$ cat src/rtl/tape_pulse_gen.sv
// ROM-format tape EAR encoder: pilot, two sync pulses, MSB-first data bits and a pause,
// all timed in Z80 T-state strobes, with optional turbo halving of every pulse length.
module tape_pulse_gen #(
  parameter int PILOT_T     = 2168,
  parameter int SYNC1_T     = 667,
  parameter int SYNC2_T     = 735,
  parameter int BIT0_T      = 855,
  parameter int BIT1_T      = 1710,
  parameter int PILOT_HDR_N = 8063,
  parameter int PILOT_DAT_N = 3223,
  parameter int PAUSE_T     = 3500000,
  parameter int TURBO_SHIFT = 1
) (
  input  logic       i_clock,
  input  logic       i_reset,
  input  logic       i_tstate_en,
  input  logic       i_save_turbo,
  input  logic       i_blk_start,
  input  logic       i_blk_is_hdr,
  input  logic [7:0] i_data,
  input  logic       i_data_last,
  input  logic       i_data_valid,
  output logic       o_data_ready,
  output logic       o_ear,
  output logic       o_busy,
  output logic       o_done,
  output logic       o_underrun
);

  typedef enum logic [2:0] {
    ST_IDLE,
    ST_PILOT,
    ST_SYNC1,
    ST_SYNC2,
    ST_LOAD,
    ST_DATA,
    ST_PAUSE
  } state_t;

  localparam logic [12:0] PILOT_HDR_M1 = 13'(PILOT_HDR_N - 1);
  localparam logic [12:0] PILOT_DAT_M1 = 13'(PILOT_DAT_N - 1);
  localparam logic [21:0] PAUSE_M1     = 22'(PAUSE_T - 1);

  // Counter reload value for a pulse: one less than its (possibly turbo-scaled) length.
  function automatic logic [21:0] reload(input int t, input logic turbo);
    logic [21:0] full;
    full = 22'(t);
    if (turbo) full = full >> TURBO_SHIFT;
    return full - 22'd1;
  endfunction

  state_t      state_reg, state_next;
  logic [21:0] len_cnt_reg, len_cnt_next;
  logic [12:0] pilot_cnt_reg, pilot_cnt_next;
  logic [2:0]  bit_idx_reg, bit_idx_next;
  logic        half_reg, half_next;
  logic [7:0]  byte_reg, byte_next;
  logic        last_reg, last_next;
  logic        turbo_reg, turbo_next;
  logic        ear_reg, ear_next;
  logic        done_reg, done_next;
  logic        underrun_reg, underrun_next;

  always_ff @(posedge i_clock) begin
    if (i_reset) begin
      state_reg     <= ST_IDLE;
      len_cnt_reg   <= '0;
      pilot_cnt_reg <= '0;
      bit_idx_reg   <= '0;
      half_reg      <= 1'b0;
      byte_reg      <= '0;
      last_reg      <= 1'b0;
      turbo_reg     <= 1'b0;
      ear_reg       <= 1'b0;
      done_reg      <= 1'b0;
      underrun_reg  <= 1'b0;
    end else begin
      state_reg     <= state_next;
      len_cnt_reg   <= len_cnt_next;
      pilot_cnt_reg <= pilot_cnt_next;
      bit_idx_reg   <= bit_idx_next;
      half_reg      <= half_next;
      byte_reg      <= byte_next;
      last_reg      <= last_next;
      turbo_reg     <= turbo_next;
      ear_reg       <= ear_next;
      done_reg      <= done_next;
      underrun_reg  <= underrun_next;
    end
  end

  always_comb begin
    state_next     = state_reg;
    len_cnt_next   = len_cnt_reg;
    pilot_cnt_next = pilot_cnt_reg;
    bit_idx_next   = bit_idx_reg;
    half_next      = half_reg;
    byte_next      = byte_reg;
    last_next      = last_reg;
    turbo_next     = turbo_reg;
    ear_next       = ear_reg;
    done_next      = 1'b0;
    underrun_next  = 1'b0;

    case (state_reg)
      ST_IDLE: begin
        ear_next = 1'b0;
        if (i_blk_start) begin
          turbo_next     = i_save_turbo;
          pilot_cnt_next = i_blk_is_hdr ? PILOT_HDR_M1 : PILOT_DAT_M1;
          len_cnt_next   = reload(PILOT_T, i_save_turbo);
          ear_next       = 1'b1;
          state_next     = ST_PILOT;
        end
      end

      ST_PILOT: begin
        if (i_tstate_en) begin
          if (len_cnt_reg == '0) begin
            ear_next = ~ear_reg;
            if (pilot_cnt_reg == '0) begin
              len_cnt_next = reload(SYNC1_T, turbo_reg);
              state_next   = ST_SYNC1;
            end else begin
              pilot_cnt_next = pilot_cnt_reg - 13'd1;
              len_cnt_next   = reload(PILOT_T, turbo_reg);
            end
          end else begin
            len_cnt_next = len_cnt_reg - 22'd1;
          end
        end
      end

      ST_SYNC1: begin
        if (i_tstate_en) begin
          if (len_cnt_reg == '0) begin
            ear_next     = ~ear_reg;
            len_cnt_next = reload(SYNC2_T, turbo_reg);
            state_next   = ST_SYNC2;
          end else begin
            len_cnt_next = len_cnt_reg - 22'd1;
          end
        end
      end

      ST_SYNC2: begin
        if (i_tstate_en) begin
          if (len_cnt_reg == '0) begin
            ear_next   = ~ear_reg;
            state_next = ST_LOAD;
          end else begin
            len_cnt_next = len_cnt_reg - 22'd1;
          end
        end
      end

      // The LOAD cycle already belongs to the first pulse of bit 7, so its strobe is counted.
      ST_LOAD: begin
        if (i_data_valid) begin
          byte_next    = i_data;
          last_next    = i_data_last;
          bit_idx_next = 3'd7;
          half_next    = 1'b0;
          len_cnt_next = reload(i_data[7] ? BIT1_T : BIT0_T, turbo_reg)
                         - {21'd0, i_tstate_en};
          state_next   = ST_DATA;
        end else begin
          underrun_next = 1'b1;
          ear_next      = 1'b0;
          len_cnt_next  = PAUSE_M1;
          state_next    = ST_PAUSE;
        end
      end

      ST_DATA: begin
        if (i_tstate_en) begin
          if (len_cnt_reg == '0) begin
            ear_next = ~ear_reg;
            if (!half_reg) begin
              half_next    = 1'b1;
              len_cnt_next = reload(byte_reg[7] ? BIT1_T : BIT0_T, turbo_reg);
            end else if (bit_idx_reg == '0) begin
              if (last_reg) begin
                ear_next     = 1'b0;
                len_cnt_next = PAUSE_M1;
                state_next   = ST_PAUSE;
              end else begin
                state_next = ST_LOAD;
              end
            end else begin
              bit_idx_next = bit_idx_reg - 3'd1;
              half_next    = 1'b0;
              byte_next    = {byte_reg[6:0], 1'b0};
              len_cnt_next = reload(byte_reg[6] ? BIT1_T : BIT0_T, turbo_reg);
            end
          end else begin
            len_cnt_next = len_cnt_reg - 22'd1;
          end
        end
      end

      ST_PAUSE: begin
        ear_next = 1'b0;
        if (i_tstate_en) begin
          if (len_cnt_reg == '0) begin
            done_next  = 1'b1;
            state_next = ST_IDLE;
          end else begin
            len_cnt_next = len_cnt_reg - 22'd1;
          end
        end
      end

      default: state_next = ST_IDLE;
    endcase
  end

  assign o_data_ready = (state_reg == ST_LOAD);
  assign o_busy       = (state_reg != ST_IDLE);
  assign o_ear        = ear_reg;
  assign o_done       = done_reg;
  assign o_underrun   = underrun_reg;

endmodule
$ cat config.mk
export PLATFORM = asap7
export DESIGN_NAME = tape_pulse_gen
export DESIGN_NICKNAME = d
export VERILOG_FILES = /design/src/rtl/tape_pulse_gen.sv
export SDC_FILE = /design/constraint.sdc
export NUM_CORES = 1
export LEC_CHECK = 0
export BUFFER_PORTS_ARGS = -buffer_cell BUFx3_ASAP7_75t_R
export CAP_MARGIN = 20
export CORE_AREA = 1 1 12.6 12.8
export CORNER = TC
export DETAILED_ROUTE_END_ITERATION = 10
export DIE_AREA = 0 0 13.6 13.8
export SLEW_MARGIN = 20
export SYNTH_ARGS = -nofsm -noshare
export SYNTH_HDL_FRONTEND = slang
export SYNTH_SLANG_ARGS = --single-unit
$ cat constraint.sdc
# times in ps, capacitances in fF
create_clock -name i_clock -period 493 [get_ports i_clock]
set_input_delay 98.6 -clock i_clock [delete_from_list [all_inputs] [get_ports i_clock]]
set_output_delay 98.6 -clock i_clock [all_outputs]
set_load 0.5 [all_outputs]
==> impl_metrics.csv, run 1 <==
group,metric,value,unit
grt,grt_pass1_vias,3888,
power_and_ir_drop,p_leak,0.05068,µW
die,rows,43,
worst_setup_path,worstSetupEndpointType,"register",
synthesis,synth_seq_cells,55,
synthesis,avgSynthCellArea,0.1257,µm²
sta,worst_hold_slack,56.94,ps
placed_design,place_congestion,0.5825,
sta,finalWorstSetupSlack,91.02,ps
drt,dr.first_iter.drc_count,136,
synthesis,synth_warnings,1,
clock_tree,cts_resized,0,
job,drv_cap,0,
worst_setup_path,r2r_cells,6,
power_and_ir_drop,pwr-share-clk,10.2,%
sta,slew_headroom,33.09,%
final_layout,antenna_cells,0,
synthesis,synthCells,461,
clock_tree,clock_sinks,55,
sta,fin_setup_tns,0,ps
synthesis,syn_nets,477,
worst_setup_path,endpoint,"len_cnt_reg[9]",
clock_tree,clock_latency,61,ps
placed_design,pre_cts_ws,94.27,ps
synthesis,yosysSeqAreaShare,27.69,%
worst_setup_path,worstPathCellList,"INVx1 -> AND2x2 -> AOI21x1 -> OAI21x1 -> OR4x1 -> OA211x2",
die,coreArea,134.2,µm²
worst_setup_path,r2r_start,"state_reg[1]",
synthesis,synth_area_leaders,"DFFHQNx1 28%, OA211x2 6.2%, AND3x1 5.7%",
drt,via_per_inst,7.838,
worst_setup_path,critPathKind,"reg -> reg",
die,io_pins,21,
die,start_util,43.18,%
grt,track_usage,8.220,%
worst_setup_path,cpPeakStageDelay,102,ps
final_layout,drive_gt1_share,31.47,%
grt,grt-busiest-layer,"M2",
synthesis,synth_top_cell_by_area,"DFFHQNx1",
drt,totalWireLength,1.243,mm
drt,wl_m2,534,µm
final_layout,final_nets,479,
worst_setup_path,crit_required,551,ps
sta,report.final.hold_viol_count,0,
min_path,hold_start,"byte_reg[4]",
status,status,"finished, final reports clean",
sta,rsz0062_at_grt,"false",
synthesis,synth_cell_types,38,
clock_tree,cts_root_buf,"BUFx4",
worst_setup_path,worstReg2RegEnd,"len_cnt_reg[9]",
sta,fmax,2488,MHz
sta,finalCriticalPeriod,402.0,ps
power_and_ir_drop,ir_worst_vdd,3426,µV
sta,setup_viol,0,
worst_setup_path,cp-start-kind,"register",
die,die-area,187.7,µm²
grt,use_m2,20.89,%
worst_setup_path,slowest_stage,"DFFHQNx1",
worst_setup_path,path_max_fanout,26,
placed_design,place_hpwl,913.7,µm
clock_tree,cts_tree,"built",
clock_tree,clock_path_buffers,2,
grt,grt_first_pass_wirelength,1.960,mm
grt,grt_use_m3,15.50,%
worst_setup_path,critPathLaunch,"state_reg[1]",
power_and_ir_drop,pwr-share-comb,57.2,%
drt,routed-via-count,4311,
sta,slew_viol_final,0,
die,dieHeight,13.80,µm
final_layout,syn_to_final_growth,5.035,%
placed_design,port_buffers,20,
clock_tree,htree_levels,2,
sta,fin_crit_sh,81.54,%
synthesis,netlist_area,57.93,µm²
synthesis,synth_top_area_share,27.69,%
clock_tree,clkTransAtPathRegs,31,ps
drt,drtPass1Iterations,4,
final_layout,largest_reg_flops,22,
sta,tightest_slew,214.1,ps
drt,wl_m4,103,µm
power_and_ir_drop,power_switching,308.5,µW
min_path,holdCritPathClass,"reg -> reg",
grt,use_m4,2.265,%
drt,remaining_drc_errors,0,
grt,grt_max_degree,29,
clock_tree,holdBufCountCts,0,
worst_setup_path,cp.arrival,460,ps
clock_tree,cts_buffers,5,
drt,wl_per_cell,2.260,µm
clock_tree,cts_setup_buffers,0,
power_and_ir_drop,switching_share,41.99,%
power_and_ir_drop,seqPwrFrac,32.6,%
sta,fin_skew,4.290,ps
die,die_w,13.60,µm
worst_setup_path,regToRegSetupSlack,91,ps
power_and_ir_drop,p_int,426.1,µW
drt,m3_length,589,µm
grt,grt_overflow_total,0,
drt,antenna_left,0,
power_and_ir_drop,p_per_area,12070,nW/µm²
synth_stat cells:
cell	instances
OR2x2	2
OR4x1	3
OA221x2	1
OR5x1	1
XNOR2x2	13
XOR2x2	7
INVx2	2
AND4x1	19
OR3x1	16
NAND2x1	38
AOI21x1	8
AO31x2	1
AO32x1	11
OAI21x1	15
OR2x6	1
AND2x2	29
AO33x2	1
AOI211x1	13
AND5x2	1
AND3x1	38
AO22x1	1
OA211x2	31
OA21x2	21
AND3x2	1
AOI221x1	9
AOI22x1	2
NOR2x1	11
BUFx2	20
BUFx3	6
AND5x1	2
DFFHQNx1	55
BUFx6f	3
AND4x2	2
BUFx12f	1
INVx1	31
NAND3x1	5
AO221x1	4
AO21x1	36
cells in the final DEF (no fill, tap or decap):
cell type and instances:
DFFHQNx1 55, AND3x1 38, NAND2x1 38, AO21x1 36, INVx1 31, OA211x2 31
AND2x2 29, BUFx3 25, OA21x2 21, AND4x1 19, OR3x1 16, OAI21x1 15
XNOR2x2 13, AOI211x1 13, NOR2x1 11, AO32x1 11, AOI221x1 9, AOI21x1 8
XOR2x2 7, NAND3x1 5, BUFx4 5, AO221x1 4, OR4x1 3, INVx2 2
AND5x1 2, AND4x2 2, OR2x2 2, AOI22x1 2, AO22x1 1, AO31x2 1
AO33x2 1, OA221x2 1, AND5x2 1, OR2x6 1, OR5x1 1, AND3x2 1
INVx3 1, BUFx4f 1, BUFx10 1
cell type report:
type | count | area (µm²)
clock buffer | 7 | 0.8311
clock inverter | 1 | 0.07290
fill | 704 | 73.32
inverter | 33 | 1.473
multi-input combinational | 343 | 37.73
sequential | 55 | 16.04
tap | 86 | 2.508
timing repair buffer | 25 | 2.187
cells by family after synthesis:
family	after synthesis	synth area share, %
XOR/XNOR	20	5.537
AO/OA/AOI/OAI	154	32.12
flip-flops	55	27.69
buffers and inverters	63	7.173
AND/OR/NAND/NOR	169	27.49
per-layer routing:
metal  part of all wire, %  vias to the layer above
M6                       0                        0
M2                      43                     2406
M4                     8.3                       15
M5                     1.3                        0
M3                      47                      192
M1                       -                     1698
M7                       0                        -
worst max-delay path: cells and delay by family, from the launching register on:
family,cells,cell delay (ps)
AOI/OAI and AO/OA,3,123
buffers and inverters,1,59
DFF,1,102
and+or+nand+nor,2,103
power by group through the flow:
stage,Combinational (µW),Clock (µW),Sequential [µW]
floorplan,401,0,232
global placement,416,0,245
detailed placement,418,0,245
CTS,420,76.4,239
global route,440,80.3,243
finish,420,74.7,240
how the worst min path moves through the flow:
stage          depth (start not counted)          end  slack (ps)
2_1_floorplan                          1  byte_reg[1]          55
3_3_place_gp                           1  byte_reg[5]          58
3_5_place_dp                           1  byte_reg[3]          57
4_1_cts                                1  byte_reg[3]          58
5_1_grt                                2     last_reg          58
6_report                               1  byte_reg[4]          57
per-stage QoR:
| stage | area, µm² | util (%) | std cells | total power (µW) |
|---|---|---|---|---|
| 2_1_floorplan | 57.93 | - | 461 | 633.1 |
| 3_3_place_gp | 59.94 | 44.68 | 542 | 660.8 |
| 3_5_place_dp | 59.94 | 44.68 | 542 | 663.8 |
| 4_1_cts | 60.84 | 45.35 | 550 | 735.5 |
| 5_1_grt | 60.84 | 45.35 | 550 | 763.5 |
| 6_report | 60.84 | 45.35 | 550 | 734.6 |
No activity file was read; power rests on OpenSTA's default activity.
==> run 2: changes to the inputs <==
clock period = 380 ps   (was 493 ps; I/O delays follow)
==> impl_metrics.csv, run 2 (synthesized netlist as in run 1, its figures left out) <==
group,metric,value,unit
sta,fin_skew,5.526,ps
sta,tightest_slew,120.7,ps
placed_design,port_buffers,20,
clock_tree,clock_path_buffers,2,
clock_tree,cts_setup_buffers,0,
final_layout,layout_common_cells,"55 x DFFHQNx1, 38 x AND3x1, 38 x NAND2x1",
grt,grt_max_degree,29,
placed_design,place_hpwl,937.9,µm
final_layout,antenna_cells,0,
final_layout,fillers,692,
placed_design,place_area,61.05,µm²
sta,setup_viol,0,
drt,remaining_drc_errors,0,
power_and_ir_drop,p_leak,0.05324,µW
clock_tree,cts_tree,"built",
clock_tree,holdBufCountCts,0,
worst_setup_path,r2r_start,"len_cnt_reg[1]",
clock_tree,clock_latency,62,ps
drt,routed-via-count,4475,
power_and_ir_drop,p_per_area,15990,nW/µm²
clock_tree,clkTransAtPathRegs,32,ps
die,io_pins,21,
die,dieHeight,13.80,µm
die,die_w,13.60,µm
clock_tree,cts_buffers,5,
worst_setup_path,worstSetupEndpointType,"register",
placed_design,place_congestion,0.5736,
status,status,"finished, final reports clean",
worst_setup_path,worstPathCellList,"AND4x2 -> AND3x1 -> AND4x1 -> AOI21x1 -> AO32x1 -> AND2x2",
grt,grt_pass1_vias,3959,
worst_setup_path,path_delay_family,"simple AND/OR/NAND/NOR gates",
min_path,holdCritPathClass,"in -> reg",
sta,fin_crit_sh,96.51,%
final_layout,syn_to_final_growth,7.501,%
worst_setup_path,crit_required,440,ps
sta,fmax,2727,MHz
worst_setup_path,critPathLaunch,"len_cnt_reg[1]",
sta,finalCriticalPeriod,366.8,ps
sta,finalWorstSetupSlack,13.24,ps
die,die-area,187.7,µm²
grt,grt_first_pass_wirelength,1.976,mm
job,drv_cap,0,
worst_setup_path,cp-start-kind,"register",
sta,rsz0062_at_grt,"false",
drt,antenna_left,0,
sta,fin_setup_tns,0,ps
clock_tree,cts_resized,0,
die,coreArea,134.2,µm²
power_and_ir_drop,ir_worst_vdd,4723,µV
placed_design,pre_cts_ws,17.65,ps
clock_tree,clock_sinks,55,
drt,dr.first_iter.drc_count,159,
worst_setup_path,critPathKind,"reg -> reg",
die,start_util,43.18,%
drt,via_per_inst,7.963,
final_layout,stdcell_area,62.27,µm²
final_layout,final_common_cell,"DFFHQNx1",
drt,totalWireLength,1.251,mm
worst_setup_path,cp.arrival,427,ps
sta,slew_viol_final,0,
sta,slew_headroom,62.29,%
final_layout,final_cell_count_no_fill,562,
grt,grt_overflow_total,0,
final_layout,final_nets,491,
clock_tree,cts_root_buf,"BUFx4",
drt,wl_per_cell,2.226,µm
drt,drtPass1Iterations,4,
grt,track_usage,8.140,%
worst_setup_path,critPathBufInv,0,
worst_setup_path,path_max_fanout,9,
sta,report.final.hold_viol_count,0,
final_layout,drive_gt1_share,33.19,%
clock_tree,htree_levels,2,
worst_setup_path,cpPeakStageDelay,75,ps
worst_setup_path,slowest_stage,"DFFHQNx1",
min_path,hold_start,"i_tstate_en",
die,rows,43,
final_layout,largest_reg_flops,22,
placed_design,dp.cells,554,
## run 2: cell count changes in the layout (fill, tap and decap cells not counted), sizes merged
cell  change
INV       -1
BUF      +13
## run 2: report_power, final
group | internal, µW | switching, µW
Sequential | 246 | 58.7
Clock | 63.7 | 57.1
Combinational | 279 | 291
## run 2: routing by layer
layer	routed length (µm)	GRT usage, %	share of wire, %	vias to the layer above
M7	0	0	0	-
M4	97	1.898	7.8	23
M1	-	-	-	1722
M5	23	1.624	1.8	0
M6	0	0	0	0
M2	501	19.22	40	2482
M3	629	16.71	50	248
## run 2: cell type report
cell class | instances | area (µm²) | share of cell area (%)
inverter | 33 | 1.473 | 2.365
tap | 86 | 2.508 | 4.027
multi-input combinational | 343 | 37.73 | 60.59
timing repair buffer | 37 | 3.295 | 5.291
sequential | 55 | 16.04 | 25.76
clock buffer | 8 | 1.225 | 1.967
## run 2: worst paths after layout
kind / to / slack (ps) / cells after the start
worst max-delay path: byte_reg[0] / 13 / 6
worst min-delay path: o_done / 40 / 2
worst max register to register: byte_reg[0] / 13 / 6
worst min register to register: byte_reg[3] / 58 / 1
## run 2: stage by stage
| step | utilization [%] | hold WS [ps] | total power, µW |
|---|---|---|---|
| after global placement | 45.50 | 57.48 | 876.6 |
| after CTS | 46.41 | 39.59 | 995.3 |
| after floorplan | - | 55.42 | 821.4 |
| after detailed placement | 45.50 | 57.23 | 879.0 |
| final | 46.41 | 40.48 | 995.8 |
| after global routing | 46.41 | 40.10 | 1030 |
